==> config.mk <==
export PLATFORM = ihp-sg13g2
export DESIGN_NAME = pattern_bist_sequencer
export DESIGN_NICKNAME = d
export VERILOG_FILES = /design/src/rtl/pattern_bist_pkg.sv /design/src/rtl/bist_shift_reg.sv /design/src/rtl/pattern_bist_sequencer.sv
export SDC_FILE = /design/constraint.sdc
export NUM_CORES = 1
export LEC_CHECK = 0
export ABC_AREA = 1
export BUFFER_PORTS_ARGS = -buffer_cell sg13g2_buf_4
export CAP_MARGIN = 30
export CORE_ASPECT_RATIO = 1.1
export CORE_UTILIZATION = 55
export DETAILED_ROUTE_END_ITERATION = 16
export GPL_TIMING_DRIVEN = 0
export PLACE_DENSITY = 0.83
export SLEW_MARGIN = 40
export SYNTH_ARGS = -nofsm -noshare
export SYNTH_HDL_FRONTEND = slang
export SYNTH_SLANG_ARGS = --single-unit
export TNS_END_PERCENT = 1
==> constraint.sdc <==
create_clock -name blif_clk_net -period 2.4 [get_ports blif_clk_net]
set_input_delay 0 -clock blif_clk_net [delete_from_list [all_inputs] [get_ports blif_clk_net]]
set_output_delay 0 -clock blif_clk_net [all_outputs]
set_load 0.01 [all_outputs]
==> src/rtl/pattern_bist_pkg.sv <==
// Shared types and default polynomials for the pattern BIST sequencer.
package pattern_bist_pkg;

    localparam int unsigned LFSR_W = 11;
    localparam int unsigned MISR_W = 10;
    localparam int unsigned PCNT_W = 16;

    // x^11 + x^9 + 1 feeds back lfsr[10]^lfsr[8]; x^10 + x^7 + 1 feeds back misr[9]^misr[6]
    localparam logic [LFSR_W-1:0] LFSR_TAPS    = 11'h500;
    localparam logic [MISR_W-1:0] MISR_TAPS    = 10'h240;
    localparam logic [LFSR_W-1:0] DEFAULT_SEED = 11'h001;

    typedef enum logic [2:0] {
        ST_IDLE,
        ST_INIT,
        ST_APPLY,
        ST_CAPTURE,
        ST_ADVANCE,
        ST_DONE
    } state_e;

endpackage

==> src/rtl/bist_shift_reg.sv <==
// Fibonacci-style shift register: shifts left, feedback into bit 0, optional parallel XOR
// input so the same block serves as LFSR (xin tied 0) or MISR (xin = response).
module bist_shift_reg #(
    parameter int unsigned   W       = 11,
    parameter logic [W-1:0]  TAPS    = '0,
    parameter logic [W-1:0]  RST_VAL = '0
) (
    input  logic         clk,
    input  logic         rst_n,
    input  logic         load,
    input  logic [W-1:0] load_val,
    input  logic         en,
    input  logic [W-1:0] xin,
    output logic [W-1:0] q
);

    logic [W-1:0] nxt_c;

    assign nxt_c = {q[W-2:0], ^(q & TAPS)} ^ xin;

    always_ff @(posedge clk or negedge rst_n) begin
        if (!rst_n) begin
            q <= RST_VAL;
        end else if (load) begin
            q <= load_val;
        end else if (en) begin
            q <= nxt_c;
        end
    end

endmodule

==> src/rtl/pattern_bist_sequencer.sv <==
// BIST sequencer: LFSR stimulus held for SETTLE cycles per pattern, MISR compaction of
// the pattern block's response, pattern counting and host start/abort/seed control.
module pattern_bist_sequencer
    import pattern_bist_pkg::*;
#(
    parameter int unsigned    IN_W    = 11,
    parameter int unsigned    OUT_W   = 10,
    parameter int unsigned    NUM_PAT = 256,
    parameter int unsigned    SETTLE  = 2,
    parameter logic [IN_W-1:0] SEED   = IN_W'(DEFAULT_SEED)
) (
    input  logic              blif_clk_net,
    input  logic              blif_reset_net,
    input  logic              start,
    input  logic              abort,
    input  logic              seed_load,
    input  logic [IN_W-1:0]   seed_val,
    output logic [IN_W-1:0]   dut_in,
    input  logic [OUT_W-1:0]  dut_out,
    output logic              busy,
    output logic              done,
    output logic [OUT_W-1:0]  signature,
    output logic [PCNT_W-1:0] pat_count
);

    localparam int unsigned CNT_W = $clog2(SETTLE + 1);

    state_e            state_q;
    state_e            state_d;
    logic [IN_W-1:0]   seed_q;
    logic [IN_W-1:0]   lfsr_q;
    logic [CNT_W-1:0]  cnt_q;
    logic              seed_wr_c;
    logic              init_c;
    logic              capture_c;
    logic              advance_c;
    logic              last_c;

    assign last_c = (pat_count + PCNT_W'(1)) == PCNT_W'(NUM_PAT);

    always_ff @(posedge blif_clk_net or negedge blif_reset_net) begin
        if (!blif_reset_net) begin
            state_q <= ST_IDLE;
        end else begin
            state_q <= state_d;
        end
    end

    // abort beats every other request in busy states and in DONE
    always_comb begin
        state_d   = state_q;
        seed_wr_c = 1'b0;
        init_c    = 1'b0;
        capture_c = 1'b0;
        advance_c = 1'b0;
        case (state_q)
            ST_IDLE: begin
                if (seed_load) begin
                    seed_wr_c = 1'b1;
                end else if (start) begin
                    state_d = ST_INIT;
                end
            end
            ST_INIT: begin
                if (abort) begin
                    state_d = ST_IDLE;
                end else begin
                    init_c  = 1'b1;
                    state_d = ST_APPLY;
                end
            end
            ST_APPLY: begin
                if (abort) begin
                    state_d = ST_IDLE;
                end else if (cnt_q == CNT_W'(SETTLE - 1)) begin
                    state_d = ST_CAPTURE;
                end
            end
            ST_CAPTURE: begin
                if (abort) begin
                    state_d = ST_IDLE;
                end else begin
                    capture_c = 1'b1;
                    state_d   = ST_ADVANCE;
                end
            end
            ST_ADVANCE: begin
                if (abort) begin
                    state_d = ST_IDLE;
                end else begin
                    advance_c = 1'b1;
                    state_d   = last_c ? ST_DONE : ST_APPLY;
                end
            end
            ST_DONE: begin
                if (abort) begin
                    state_d = ST_IDLE;
                end else if (start) begin
                    state_d = ST_INIT;
                end
            end
            default: state_d = ST_IDLE;
        endcase
    end

    // The LFSR steps one cycle early (on capture) so ADVANCE can register it straight
    // into dut_in; INIT reloads it, so the early step never leaks across runs.
    bist_shift_reg #(
        .W       (IN_W),
        .TAPS    (IN_W'(LFSR_TAPS)),
        .RST_VAL (SEED)
    ) u_lfsr (
        .clk      (blif_clk_net),
        .rst_n    (blif_reset_net),
        .load     (init_c),
        .load_val (seed_q),
        .en       (capture_c),
        .xin      ('0),
        .q        (lfsr_q)
    );

    bist_shift_reg #(
        .W       (OUT_W),
        .TAPS    (OUT_W'(MISR_TAPS)),
        .RST_VAL ('0)
    ) u_misr (
        .clk      (blif_clk_net),
        .rst_n    (blif_reset_net),
        .load     (init_c),
        .load_val ('0),
        .en       (capture_c),
        .xin      (dut_out),
        .q        (signature)
    );

    always_ff @(posedge blif_clk_net or negedge blif_reset_net) begin
        if (!blif_reset_net) begin
            seed_q    <= SEED;
            dut_in    <= '0;
            pat_count <= '0;
            cnt_q     <= '0;
            busy      <= 1'b0;
            done      <= 1'b0;
        end else begin
            if (seed_wr_c) begin
                seed_q <= (seed_val == '0) ? IN_W'(1) : seed_val;
            end
            if (state_q == ST_APPLY) begin
                cnt_q <= cnt_q + CNT_W'(1);
            end
            if (init_c) begin
                dut_in    <= seed_q;
                pat_count <= '0;
                cnt_q     <= '0;
            end
            if (advance_c) begin
                dut_in    <= lfsr_q;
                pat_count <= pat_count + PCNT_W'(1);
                cnt_q     <= '0;
            end
            busy <= (state_d == ST_INIT) || (state_d == ST_APPLY) ||
                    (state_d == ST_CAPTURE) || (state_d == ST_ADVANCE);
            done <= (state_d == ST_DONE);
        end
    end

endmodule

Yosys cells after proc, flatten, opt, wreduce, memory -nomap -nowiden
Cells that the tools add are included.
{"block": "classes", "add_sub_neg": 2, "n_mux": 28, "reduce_logical": 10, "bitwise_logic": 1, "eq_ne": 12}
{"op": "$mux W11", "n": 5}
{"op": "$mux W16", "n": 2}
{"op": "$mux W3", "n": 8}
{"op": "$mux W10", "n": 2}
{"op": "$pmux W3 S6", "n": 1}
{"op": "$add A16 B1 Y16 const B", "n": 1}
{"op": "$eq A16 B9 Y1 const B", "n": 1}
{"op": "$eq A3 B2 Y1 const B", "n": 4}
{"op": "$eq A3 B3 Y1 const B", "n": 4}
{"op": "$logic_not A11 Y1", "n": 1}
{"op": "$reduce_xor A11 Y1", "n": 1}
{"op": "$reduce_xor A10 Y1", "n": 1}
{"op": "$xor A10 B10 Y10", "n": 1}
{"op": "$mux W2", "n": 4}
{"op": "$eq A3 B1 Y1 const B", "n": 2}
{"op": "$mux W1", "n": 6}
{"op": "$reduce_bool A2 Y1", "n": 2}
{"op": "$logic_not A3 Y1", "n": 1}
{"op": "$logic_or A1 B1 Y1", "n": 3}
{"op": "$reduce_bool A3 Y1", "n": 1}
{"op": "$add A2 B1 Y2 const B", "n": 1}
{"op": "$eq A2 B1 Y1 const B", "n": 1}
{"block": "word_totals", "word_cells": 62, "output_inout_bits": 39, "input_bits": 26, "register_bits": 66}

Depth between registers and ports, before layout
Gate-level depths: netlist of run 1.
{"block": "depth", "ltp_word": 9, "ltp_mapped": 16, "depth_no_buf": 16}

Modules after synthesis
A second synthesis of run 1 with hierarchy kept.
{"block": "hier_totals", "cells_unflattened": 351, "hier_area_um2": 5893.8}
{"module": "pattern_bist_sequencer", "seq_area_each_um2": 2204.5, "area_per_inst_um2": 3929.6, "cells_per_inst": 240, "n_inst": 1}
{"module": "bist_shift_reg (u_lfsr)", "seq_area_each_um2": 538.9, "area_per_inst_um2": 1042.9, "cells_per_inst": 59, "n_inst": 1}
{"module": "bist_shift_reg (u_misr)", "seq_area_each_um2": 489.9, "area_per_inst_um2": 921.3, "cells_per_inst": 52, "n_inst": 1}

Worst setup path before layout of run 1
No wires, ideal clock.
{"block": "synth_path", "path_kind": "reg-to-reg", "startpoint": "register pat_count[0]", "endpoint": "register busy", "period_less_slack_ps": 1734, "slack_ps": 666, "stages_incl_launch_ff": 14, "n_path_buf": 0, "setup_ps": 116, "required_ps": 2284, "t_arrival_ps": 1618, "cell_sequence": "dfrbpq_1 > nand3_1 > nor3_2 > nand4_1 > nor3_2 > nand4_1 > nor3_2 > xnor2_1 > nand2_1 > nand2_1 > nand2_2 > nor2_2 > nand2_1 > nand2_1"}
{"block": "synth_via", "elab_chain_len": 9, "elab_cells_between_ends": 12, "cone_classes": "add/sub: 1; eq/ne: 5; mux: 3; reduce/logical: 3"}
{"item": "start, declared", "line_no": "pattern_bist_sequencer.sv:23", "rtl": "output logic [PCNT_W-1:0] pat_count"}
{"item": "start signal, assigned", "line_no": "pattern_bist_sequencer.sv:158", "rtl": "pat_count <= pat_count + PCNT_W'(1);"}
{"item": "$add A16 B1 Y16 (*)", "line_no": "pattern_bist_sequencer.sv:39", "rtl": "assign last_c = (pat_count + PCNT_W'(1)) == PCNT_W'(NUM_PAT);"}
{"item": "$eq A16 B9 Y1 (*)", "line_no": "pattern_bist_sequencer.sv:39"}
{"item": "$mux W3 (*)", "line_no": "pattern_bist_sequencer.sv:92", "rtl": "state_d = last_c ? ST_DONE : ST_APPLY;"}
{"item": "$mux W3 (*)", "line_no": "pattern_bist_sequencer.sv:88", "rtl": "if (abort) begin"}
{"item": "$pmux W3 S6 (*)", "line_no": "pattern_bist_sequencer.sv:56", "rtl": "case (state_q)"}
{"item": "named net state_d[1]", "line_no": "pattern_bist_sequencer.sv:29", "rtl": "state_e state_d;"}
{"item": "$eq A3 B1 Y1 or $eq A3 B2 Y1 (tied branches)", "line_no": "pattern_bist_sequencer.sv:161", "rtl": "busy <= (state_d == ST_INIT) || (state_d == ST_APPLY) ||"}
{"item": "$logic_or A1 B1 Y1 (2 in series)", "line_no": "pattern_bist_sequencer.sv:161"}
{"item": "$logic_or A1 B1 Y1 (*)", "line_no": "pattern_bist_sequencer.sv:162", "rtl": "(state_d == ST_CAPTURE) || (state_d == ST_ADVANCE);"}
{"item": "end signal, assigned", "line_no": "pattern_bist_sequencer.sv:161"}
{"item": "end, declared", "line_no": "pattern_bist_sequencer.sv:20", "rtl": "output logic busy,"}
The timed path passes the listed nets; every way through them passes the cells marked *.
A chain may end at the register's enable or synchronous reset.

Worst setup path in the final report of run 1
{"block": "layout_path", "startpoint": "register pat_count[0]", "endpoint": "register busy"}
{"block": "layout_via", "elab_chain_len": 9, "elab_cells_between_ends": 12, "cone_classes": "add/sub: 1; eq/ne: 5; mux: 3; reduce/logical: 3"}
{"item": "$add A16 B1 Y16 (*)", "line_no": "pattern_bist_sequencer.sv:39"}
{"item": "$eq A16 B9 Y1 (*)", "line_no": "pattern_bist_sequencer.sv:39"}
{"item": "$mux W3 (*)", "line_no": "pattern_bist_sequencer.sv:92"}
{"item": "$mux W3 (*)", "line_no": "pattern_bist_sequencer.sv:88"}
{"item": "$pmux W3 S6 (*)", "line_no": "pattern_bist_sequencer.sv:56"}
{"item": "$eq A3 B1 Y1 or $eq A3 B2 Y1 (tied branches)", "line_no": "pattern_bist_sequencer.sv:161"}
{"item": "$logic_or A1 B1 Y1 (2 in series)", "line_no": "pattern_bist_sequencer.sv:161"}
{"item": "$logic_or A1 B1 Y1 (*)", "line_no": "pattern_bist_sequencer.sv:162"}
Mark *: on every way between the ends. The rest lies on a longest branch, timed or not.

==> results of run 1 <==
-- stage by stage --
step / worst slack [ns] / instance area [µm²]
after floorplan: 0.666 / 5720
after global placement: 0.413 / 6650
after detailed placement: 0.361 / 6810
after CTS: 0.340 / 7720
after global routing: 0.0430 / 7720
final: 0.325 / 7720
-- layout make-up --
type | count | area, µm²
sequential | 66 | 3230
multi-input combinational | 242 | 2200
fill | 377 | 2180
timing repair buffer | 113 | 1530
clock buffer | 17 | 392
inverter | 40 | 220
clock inverter | 14 | 76.2
buffer | 10 | 72.6
-- cell usage in the layout, fill, tap and decap left out, drive strengths merged --
cell         netlist  final
dlygate4sd3        0     27
nor4               3      3
or2                1      1
nor2              19     19
dfrbpq            66     66
nor3              10     10
xor2              10     10
nand2             99     99
buf               10    113
mux2              10     10
nand4              2      2
xnor2              3      3
nand3             37     37
and2               1      1
nand2b             7      7
nor2b              3      3
a21oi              8      8
inv               40     54
o21ai             29     29
-- report_power, final --
part           switching [mW]  internal [mW]
Sequential              0.156           1.93
Combinational           0.266          0.371
Clock                   0.317          0.519
-- routing by layer --
layer	wire length [µm]	up-vias	share of wire, %
Metal1	-	1488	-
Metal2	6460	1297	55
Metal3	4700	118	40
Metal4	575	0	4.9
Metal5	0	-	0
-- final timing paths --
kind,slack [ns],end,depth (start not counted)
max in group asynchronous,1.49,seed_q[5]$_DFFE_PN0P_,5
worst min register to register,0.30,dut_in[0]$_DFFE_PN0P_,1
worst max-delay path,0.33,busy$_DFF_PN0_,14
min in group asynchronous,0.33,state_q[2]$_DFF_PN0_,3
worst max register to register,0.33,busy$_DFF_PN0_,14
worst min-delay path,0.07,state_q[0]$_DFF_PN0_,5
-- flip-flops by register name, summed over array words and instances (netlist names) --
register   flops
busy           1
cnt_q          2
done           1
dut_in        11
pat_count     16
seed_q        11
state_q        3
u_lfsr.q      11
u_misr.q      10
-- worst max-delay path, cell delays in order (launching register included) --
cell,delay (ns)
dfrbpq_1,0.23
nand3_1,0.20
nor3_2,0.16
nand4_1,0.22
nor3_2,0.17
nand4_1,0.30
nand2_1,0.13
nand2_1,0.07
nor2_1,0.08
nand2_1,0.06
nor3_1,0.10
nor2b_1,0.09
nor2_2,0.06
nand2_1,0.05
nand2_1,0.04
-- kinds of logic after synthesis --
kind of cell | after synthesis | synth area share [%]
DFF | 66 | 56.5
AOI/OAI and AO/OA | 37 | 5.87
xor gates and xnor gates | 13 | 3.30
muxes | 10 | 3.17
and+or+nand+nor | 182 | 26.1
buffers and inverters | 50 | 5.10
-- timing repair --
| action | CTS | global route |
|---|---|---|
| setup endpoints to repair | 0 | 0 |
| hold buffers | 27 | 0 |
| endpoints found under the hold margin | 29 | 0 |
==> key figures, run 1 <==
Run status
  • Status: finished, violations left
  • Failing checks: fanout limit

GRT
  • Most Crowded Layer GR: Metal2
  • Metal2 Use GR: 25.7%
  • Gr ovfl total: 0
  • Vias in the first global route: 2855
  • First-pass GRT wire length: 18600 µm
  • Initial antenna violation count: 0
  • Grt Metal4 use: 0.0255%
  • Largest net degree at the start of global routing: 17
  • GRT Overall Usage: 9.03%
  • Metal3 GRT Util: 12.2%

Final layout
  • Final non-filler cell total: 502
  • Final core utilization: 78.0%
  • Number of diodes: 0
  • Nets: 516
  • Syn-to-layout area delta: 34.9%
  • Share of cells above drive strength 1: 17.9%

STA
  • Fmax: 0.482 GHz
  • Relative slew margins: 88.4%
  • RSZ-0062 raised after global routing: no
  • Hold Fails Final Rpt: 0
  • Worst clock skew: 0.00457 ns
  • Max-fanout violation count: 1
  • Fin Setup TNS: 0 ns
  • Min Tclk post-route: 2.07 ns
  • Hold_ws: 0.0743 ns
  • Slew @ Worst Pin: 0.291 ns
  • Period Utilization, post-route: 86.5%
  • Slew Viols, Final: 0
  • Setup violators final: 0

Run
  • Max_cap viols: 0

CTS
  • Clk root buf: buf_4
  • CTS tree: built
  • H-Tree Depth: 4
  • Clk pin slew, worst setup/hold paths: 0.03 ns
  • Clock buffer count from CTS: 17
  • Latest clock arrival within the worst-skew pair: 0.34 ns
  • Cts repair resizes: 0
  • Clock sink count: 66
  • Setup Fix Bufs, Post-CTS: 0
  • Clock Path Buffers: 2

Logic synthesis
  • Synthesized area: 5720 µm²
  • Seq cells post-synth: 66
  • Synth Warn #: 1
  • Synth top area share: 56.5%
  • Syn nets: 384
  • Ys flop type: dfrbpq_1
  • Most instantiated cells after synthesis: nand2_1 (98), dfrbpq_1 (66), inv_1 (39)
  • Seq/Total Area, Yosys: 56.5%
  • Synth area leaders: dfrbpq_1 (56%), nand2_1 (12%), nand3_1 (5.9%), o21ai_1 (4.6%), inv_1 (3.7%)
  • Yosys cell types: 23
  • Most numerous cell in the Yosys netlist: nand2_1
  • Post-synthesis instance total: 358
  • Avg Cell Area, Syn: 16.0 µm²
  • Post-synth top area cell: dfrbpq_1

Floorplan
  • Core area: 9900 µm²
  • Tap Cells: 0
  • Initial core utilization: 57.8%
  • Die X: 132 µm
  • Die H: 142 µm
  • I/O pin total: 65
  • Die Footprint: 18800 µm²
  • Row count: 27

Routing
  • First drt pass iteration count: 4
  • Routed Wire Length: 11700 µm
  • Final ANT Viol Nets: 0
  • WL per Instance: 23.4 µm
  • DRT iter0 DRCs: 215
  • Vias per cell: 5.78
  • # DRC: 0
  • Vias: 2903

Setup path
  • Worst Setup Start Kind: flip-flop
  • Critical Path RT: 2.62 ns
  • Crit Path Max Fanout: 6
  • Crit. End Element: flip-flop
  • WP data arrival: 2.29 ns
  • RR Startpoint: pat_count[0]$_DFFE_PN0P_
  • Crit path from: pat_count[0]$_DFFE_PN0P_
  • Critical path class: flip-flop to flip-flop

Power
  • Static Leakage: 206 nW
  • P per Cell Area: 461 nW/µm²
  • Total Power: 3.56 mW
  • VDD IR max: 5.00 mV

Place
  • Routability cong.: 0.520
  • IO buf count: 64
  • DP Cell Count: 444
  • Hpwl dp: 8510 µm

Min path
  • Hold Crit Class: primary input to flip-flop
  • Hold wc startpoint: seed_load
Note: power is estimated with default switching activity, not from simulation.
==> run 2: changes to the inputs <==
--- a/config.mk
+++ b/config.mk
@@ -8,11 +8,13 @@
 export ABC_AREA = 1
 export BUFFER_PORTS_ARGS = -buffer_cell sg13g2_buf_4
 export CAP_MARGIN = 30
+export CELL_PAD_IN_SITES_DETAIL_PLACEMENT = 1
+export CELL_PAD_IN_SITES_GLOBAL_PLACEMENT = 1
 export CORE_ASPECT_RATIO = 1.1
-export CORE_UTILIZATION = 55
+export CORE_UTILIZATION = 44
 export DETAILED_ROUTE_END_ITERATION = 16
 export GPL_TIMING_DRIVEN = 0
-export PLACE_DENSITY = 0.83
+export PLACE_DENSITY = 0.84
 export SLEW_MARGIN = 40
 export SYNTH_ARGS = -nofsm -noshare
 export SYNTH_HDL_FRONTEND = slang
==> run 2 against run 1 <==
Clock power rose by 1%. Non-clock buffer count is 2 higher. Hold slack better by 0.013 ns. Flip-flop and latch count is the same. Cell count up 0.40%. Critical path type unchanged. The flow still finishes with violations (fanout limit). Register-to-register slack lost 0.04 ns. Via count is 2.6% lower. Largest power group unchanged.
==> key figures, run 2 (synthesis results as in run 1) <==
Run status
  • Status: finished, violations left
  • Failing checks: fanout limit

GRT
  • Initial antenna violation count: 0 (unchanged)
  • Gr ovfl total: 0 (unchanged)
  • Most Crowded Layer GR: Metal2
  • Metal3 GRT Util: 11.6% (-0.67 points)
  • First-pass GRT wire length: 20200 µm (+8.7%)
  • Metal2 Use GR: 22.3% (-3.4 points)
  • Largest net degree at the start of global routing: 17 (unchanged)
  • Grt Metal4 use: 0.122% (+0.096 points)
  • GRT Overall Usage: 8.24% (-0.79 points)
  • Vias in the first global route: 3069 (+7.5%)

Routing
  • # DRC: 0 (unchanged)
  • Vias per cell: 5.61 (-3.0%)
  • Metal3 wire length: 4960 µm (+5.5%)
  • Routed Wire Length: 12700 µm (+8.5%)
  • WL Metal2: 7410 µm (+15%)
  • DRT iter0 DRCs: 162 (-25%)
  • Final ANT Viol Nets: 0 (unchanged)
  • First drt pass iteration count: 4 (unchanged)
  • WL per Instance: 25.3 µm (+8.1%)
  • Vias: 2828 (-2.6%)
  • Wire length on Metal4: 366 µm (-36%)

Final layout
  • Flip-flop count of the largest register after layout: 16 (unchanged)
  • Biggest register: pat_count
  • Share of cells above drive strength 1: 18.1% (+0.13 points)
  • Number of fill cells: 833 (+120%)
  • Most common cell after layout, fill and taps aside: nand2_1
  • Syn-to-layout area delta: 35.3%
  • Number of diodes: 0 (unchanged)
  • Most frequent cells in the layout: nand2_1 (98), dfrbpq_1 (66), buf_4 (66)
  • Fin area: 7740 µm² (+0.28%)
  • Nets: 518 (+0.39%)

Place
  • Hpwl dp: 9390 µm (+10%)
  • IO buf count: 64 (unchanged)
  • Cell Area, Placed: 6810 µm² (unchanged)
  • Routability cong.: 0.499 (-3.9%)

STA
  • Worst clock skew: 0.00428 ns (-0.000290 ns)
  • Hold Fails Final Rpt: 0 (unchanged)
  • Setup violators final: 0 (unchanged)
  • Period Utilization, post-route: 88.2% (+1.7 points)
  • Slew Viols, Final: 0 (unchanged)
  • Fin Setup TNS: 0 ns (unchanged)
  • Slew @ Worst Pin: 0.259 ns (-0.0322 ns)
  • Fmax: 0.472 GHz (-2.0%)
  • Max-fanout violation count: 1 (unchanged)
  • Min Tclk post-route: 2.12 ns (+0.0418 ns)
  • RSZ-0062 raised after global routing: no
  • Relative slew margins: 89.7% (+1.3 points)

CTS
  • Clk pin slew, worst setup/hold paths: 0.03 ns (about the same)
  • CTS tree: built
  • Clk root buf: buf_4
  • H-Tree Depth: 4 (unchanged)
  • Clock Path Buffers: 2 (unchanged)
  • Cts repair resizes: 0 (unchanged)
  • Clock sink count: 66 (unchanged)
  • Latest clock arrival within the worst-skew pair: 0.34 ns (about the same)
  • Clock buffer count from CTS: 17 (unchanged)

Setup path
  • Critical Path RT: 2.62 ns (about the same)
  • Worst Setup Start Kind: flip-flop
  • WP data arrival: 2.34 ns (+0.05 ns)
  • Crit Path Max Fanout: 6 (unchanged)
  • Crit. End Element: flip-flop
  • Critical path class: flip-flop to flip-flop

Floorplan
  • Tap Cells: 0 (unchanged)
  • Die X: 144 µm (+8.7%)
  • I/O pin total: 65 (unchanged)
  • Die H: 155 µm (+8.9%)
  • Initial core utilization: 45.2% (-13 points)
  • Die Footprint: 22200 µm² (+18%)
  • Core area: 12700 µm² (+28%)
  • Row count: 31 (+15%)

Power
  • VDD IR max: 4.55 mV (-8.9%)
  • Static Leakage: 311 nW (+51%)
  • P per Cell Area: 461 nW/µm² (about the same)

Min path
  • Hold Crit Class: primary input to flip-flop

Run
  • Max_cap viols: 0 (unchanged)
## run 2: cell count changes in the layout (fill, tap and decap cells not counted), sizes merged
cell  before  now
buf      113  115
## run 2: layer usage
layer / vias to the layer above / share of wire, %
Metal1: 1489 / -
Metal2: 1287 / 58
Metal3: 52 / 39
Metal4: 0 / 2.9
Metal5: - / 0
## run 2: timing repair
action                                  4_1_cts  5_1_grt
hold buffers                                 27        0
setup buffers                                 0        2
endpoints found under the setup margin        0        1
endpoints found under the hold margin        29        0
## run 2: worst max-delay path: stages (launching register included)
cell and delay, ns:
dfrbpq_1 0.24, nand3_1 0.20, nor3_2 0.17, nand4_1 0.21
nor3_2 0.17, nand3_1 0.21, nor2_1 0.10, nand2_1 0.08
nand2_1 0.06, nand2_1 0.07, nor2_1 0.10, nand2_1 0.07
nand2_1 0.05, nand2_2 0.09, nor2_2 0.08, nand2_1 0.06
nand2_1 0.04
## run 2: per-stage QoR
step           hold WS (ns)  util, %  power, mW  std cells  setup slack, ns
2_1_floorplan        0.0811        -       2.35        358            0.666
3_3_place_gp          0.156     52.6       2.65        422            0.384
3_5_place_dp          0.158     53.8       2.70        444            0.250
4_1_cts              0.0865     61.0       3.60        502            0.226
5_1_grt              0.0780     61.2       3.74        504          0.00461
6_report             0.0874     61.2       3.57        504            0.283
## run 2: layout make-up
cell class                 count  area [µm²]  share of cell area [%]
sequential                    66        3230                    41.8
inverter                      40         220                    2.84
buffer                        10        72.6                   0.937
clock buffer                  17         392                    5.06
timing repair buffer         115        1550                    20.0
multi-input combinational    242        2200                    28.4
clock inverter                14        76.2                   0.984
## run 2: power breakdown
part	switching (mW)	internal, mW	total, mW
clock	0.327	0.520	0.847
sequential	0.156	1.93	2.08
combinational	0.269	0.371	0.640
total	0.752	2.82	3.57
## run 2: worst paths after layout
| kind | end | cells after the start | from | slack, ns |
|---|---|---|---|---|
| worst min register to register | dut_in[0]$_DFFE_PN0P_ | 1 | u_lfsr.q[0]$_DFFE_PN1P_ | 0.30 |
| min in group asynchronous | pat_count[3]$_DFFE_PN0P_ | 3 | blif_reset_net | 0.36 |
| worst max register to register | busy$_DFF_PN0_ | 16 | pat_count[0]$_DFFE_PN0P_ | 0.28 |
| worst max-delay path | busy$_DFF_PN0_ | 16 | pat_count[0]$_DFFE_PN0P_ | 0.28 |
| max in group asynchronous | u_lfsr.q[1]$_DFFE_PN0P_ | 5 | blif_reset_net | 1.49 |
| worst min-delay path | seed_q[2]$_DFFE_PN0P_ | 4 | seed_load | 0.09 |
==> run 3: changes to the inputs <==
==> constraint.sdc (replaced) <==
create_clock -name blif_clk_net -period 2.4 [get_ports blif_clk_net]
set_input_delay 0.24 -clock blif_clk_net [delete_from_list [all_inputs] [get_ports blif_clk_net]]
set_output_delay 0.24 -clock blif_clk_net [all_outputs]
set_load 0.01 [all_outputs]
==> run 3 against run 2 <==
The run still ends with fanout limit unresolved. Global-route usage shrank 0.37 points. Utilization shrank 3.5 points. Total power shrank 1.5%. Register-to-register slack gained 0.04 ns. Die area is the same. Combinational power shrank 7.8%. Sequential share of layout area grew 2.5 points. Setup slack gained 0.039 ns. Hold slack lost 0.035 ns. Sequential power is essentially flat. First-iteration DRC count shrank 14%. Count of clock-buffer cells in the layout is the same. Critical path type unchanged. Critical endpoint unchanged.
==> key figures, run 3 (synthesis results as in run 1) <==
CTS
  • H-Tree Depth: 4 (unchanged)
  • Clock buffer count from CTS: 17 (unchanged)
  • Clk root buf: buf_4
  • Clock Path Buffers: 2 (unchanged)
  • Latest clock arrival within the worst-skew pair: 0.34 ns (about the same)
  • Setup Fix Bufs, Post-CTS: 0 (unchanged)
  • CTS tree: built
  • Cts repair resizes: 0 (unchanged)
  • Clk pin slew, worst setup/hold paths: 0.03 ns (about the same)
  • Hold-fix buffers at CTS: 0 (-100%)
  • Clock sink count: 66 (unchanged)

GRT
  • GRT Overall Usage: 7.87% (-0.37 points)
  • Initial antenna violation count: 0 (unchanged)
  • Vias in the first global route: 2939 (-4.2%)
  • Largest net degree at the start of global routing: 17 (unchanged)
  • Gr ovfl total: 0 (unchanged)
  • First-pass GRT wire length: 19300 µm (-4.5%)

STA
  • RSZ-0062 raised after global routing: no
  • Min Tclk post-route: 2.08 ns (-0.0389 ns)
  • Fin Setup TNS: 0 ns (unchanged)
  • Max-fanout violation count: 1 (unchanged)
  • Slew @ Worst Pin: 0.263 ns (+0.00411 ns)
  • Setup violators final: 0 (unchanged)
  • Hold Fails Final Rpt: 0 (unchanged)
  • Period Utilization, post-route: 86.6% (-1.6 points)
  • Worst clock skew: 0.00400 ns (-0.000279 ns)
  • Relative slew margins: 89.5% (-0.16 points)
  • Slew Viols, Final: 0 (unchanged)
  • Fmax: 0.481 GHz (+1.9%)

Final layout
  • Number of fill cells: 854 (+2.5%)
  • Number of diodes: 0 (unchanged)
  • Most common cell after layout, fill and taps aside: nand2_1
  • Nets: 491 (-5.2%)
  • Multi-input gate area: 2200 µm² (unchanged)
  • Most frequent cells in the layout: nand2_1 (98), dfrbpq_1 (66), buf_4 (66)
  • Syn-to-layout area delta: 27.6%
  • Final non-filler cell total: 477 (-5.4%)
  • Biggest register: pat_count
  • Final core utilization: 57.7% (-3.5 points)
  • Register area: 3230 µm² (unchanged)
  • Share of cells above drive strength 1: 19.1% (+1.0 points)
  • Flip-flop count of the largest register after layout: 16 (unchanged)

Power
  • Static Leakage: 332 nW (+6.8%)
  • VDD IR max: 4.34 mV (-4.7%)
  • Clock power frac: 24.0% (+0.3 points)
  • Total Power: 3.52 mW (-1.5%)
  • Internal Pwr Total: 2.78 mW (-1.3%)
  • Seq pwr share: 59.2% (+0.8 points)
  • Net Sw Power: 735 µW (-2.2%)
  • P per Cell Area: 482 nW/µm² (+4.5%)
  • Switching part of the total: 20.9% (-0.16 points)
  • Combinational power share: 16.8% (-1.1 points)

Place
  • IO buf count: 64 (unchanged)
  • Routability cong.: 0.499 (unchanged)
  • DP Cell Count: 444 (unchanged)
  • Hpwl dp: 9390 µm (unchanged)

Setup path
  • CP cell instances: nand3_1 > nor3_2 > nand4_1 > nor3_2 > nand3_1 > nor2_1 > nand2_1 > nand2_1 > nand2_1 > nor2_1 > nand2_1 > nand2_1 > nand2_2 > nor2_2 > nand2_1 > nand2_1
  • Crit Path Max Fanout: 6 (unchanged)
  • Crit path from: pat_count[0]$_DFFE_PN0P_
  • Crit. End Element: flip-flop
  • Slowest CP cell: dfrbpq_1
  • RR Startpoint: pat_count[0]$_DFFE_PN0P_
  • Top Family by Delay on Critical Path: simple AND/OR/NAND/NOR gates
  • CP max stage delay: 0.24 ns (about the same)
  • Critical Path RT: 2.62 ns (about the same)
  • Worst Setup Start Kind: flip-flop
  • Register-to-register setup slack: 0.32 ns (+0.04 ns)
  • Crit path top cell by count: nand2_1
  • WP data arrival: 2.30 ns (-0.04 ns)
  • Setup crit end: busy$_DFF_PN0_
  • Critical path buffers and inverters: 0 (unchanged)
  • Worst r2r dst: busy$_DFF_PN0_
  • CP Depth: 16 (unchanged)
  • Critical path class: flip-flop to flip-flop
  • R2R depth: 16 (unchanged)

Floorplan
  • Die X: 144 µm (unchanged)
  • Tap Cells: 0 (unchanged)
  • Die Footprint: 22200 µm² (unchanged)
  • I/O pin total: 65 (unchanged)
  • Die H: 155 µm (unchanged)
  • Row count: 31 (unchanged)
  • Core area: 12700 µm² (unchanged)
  • Initial core utilization: 45.2% (unchanged)

Routing
  • Routed Wire Length: 12000 µm (-5.6%)
  • # DRC: 0 (unchanged)
  • WL per Instance: 25.2 µm (-0.25%)
  • Vias per cell: 5.62 (+0.24%)
  • DRT iter0 DRCs: 140 (-14%)
  • First drt pass iteration count: 4 (unchanged)
  • Vias: 2683 (-5.1%)
  • Final ANT Viol Nets: 0 (unchanged)

Run status
  • Status: finished, violations left
  • Failing checks: fanout limit

Run
  • Max_cap viols: 0 (unchanged)

Min path
  • Hold path depth: 2 (-2)
  • Hold Crit Class: primary input to flip-flop
[run 3: changes by cell type in the layout (fill, tap and decap cells not counted)]
cell / delta
dlygate4sd3_1: -27
[run 3: stage by stage]
| step | hold WS (ns) | area [µm²] | setup WS, ns |
|---|---|---|---|
| 3_5_place_dp | 0.288 | 6810 | 0.250 |
| 3_3_place_gp | 0.280 | 6650 | 0.316 |
| 2_1_floorplan | 0.268 | 5720 | 0.666 |
| 6_report | 0.0527 | 7300 | 0.322 |
| 4_1_cts | 0.0454 | 7280 | 0.226 |
| 5_1_grt | 0.0217 | 7300 | 0.0495 |
[run 3: worst min path at each step]
stage	from	to	slack, ns
global route	seed_val[0]	seed_q[0]$_DFFE_PN1P_	0.02
finish	seed_val[0]	seed_q[0]$_DFFE_PN1P_	0.05
CTS	seed_val[0]	seed_q[0]$_DFFE_PN1P_	0.05
detailed placement	u_lfsr.q[0]$_DFFE_PN1P_	dut_in[0]$_DFFE_PN0P_	0.29
floorplan	seed_q[0]$_DFFE_PN1P_	seed_q[0]$_DFFE_PN1P_	0.27
global placement	u_lfsr.q[0]$_DFFE_PN1P_	dut_in[0]$_DFFE_PN0P_	0.28
[run 3: area by class of cell]
class / count / share of cell area, %
plain buffers: 10 / 0.994
multi-input cells: 242 / 30.1
clock inverters: 14 / 1.04
repair buffers: 88 / 15.2
clock buffers: 17 / 5.37
inverters: 40 / 3.01
flip-flops and latches: 66 / 44.3
[run 3: worst register-to-register path, stage delays in order, from the launching register on]
cell and delay (ns):
dfrbpq_1 0.24, nand3_1 0.21, nor3_2 0.17, nand4_1 0.20, nor3_2 0.17, nand3_1 0.21
nor2_1 0.10, nand2_1 0.08, nand2_1 0.06, nand2_1 0.07, nor2_1 0.11, nand2_1 0.07
nand2_1 0.05, nand2_2 0.08, nor2_2 0.06, nand2_1 0.05, nand2_1 0.04
[run 3: per-layer routing]
metal / vias up / global-route usage, % / wire (µm)
Metal2: 1208 / 20.9 / 6830
Metal3: 36 / 11.5 / 4870
Metal5: - / 0 / 11
Metal4: 2 / 0 / 317
Metal1: 1437 / - / -
[run 3: power groups by stage]
| stage | Combinational [mW] | Clock (mW) | Sequential, mW |
|---|---|---|---|
| 5_1_grt | 0.656 | 0.920 | 2.12 |
| 3_3_place_gp | 0.558 | 0 | 2.09 |
| 6_report | 0.590 | 0.845 | 2.08 |
| 2_1_floorplan | 0.266 | 0 | 2.08 |
| 4_1_cts | 0.603 | 0.866 | 2.09 |
| 3_5_place_dp | 0.600 | 0 | 2.10 |
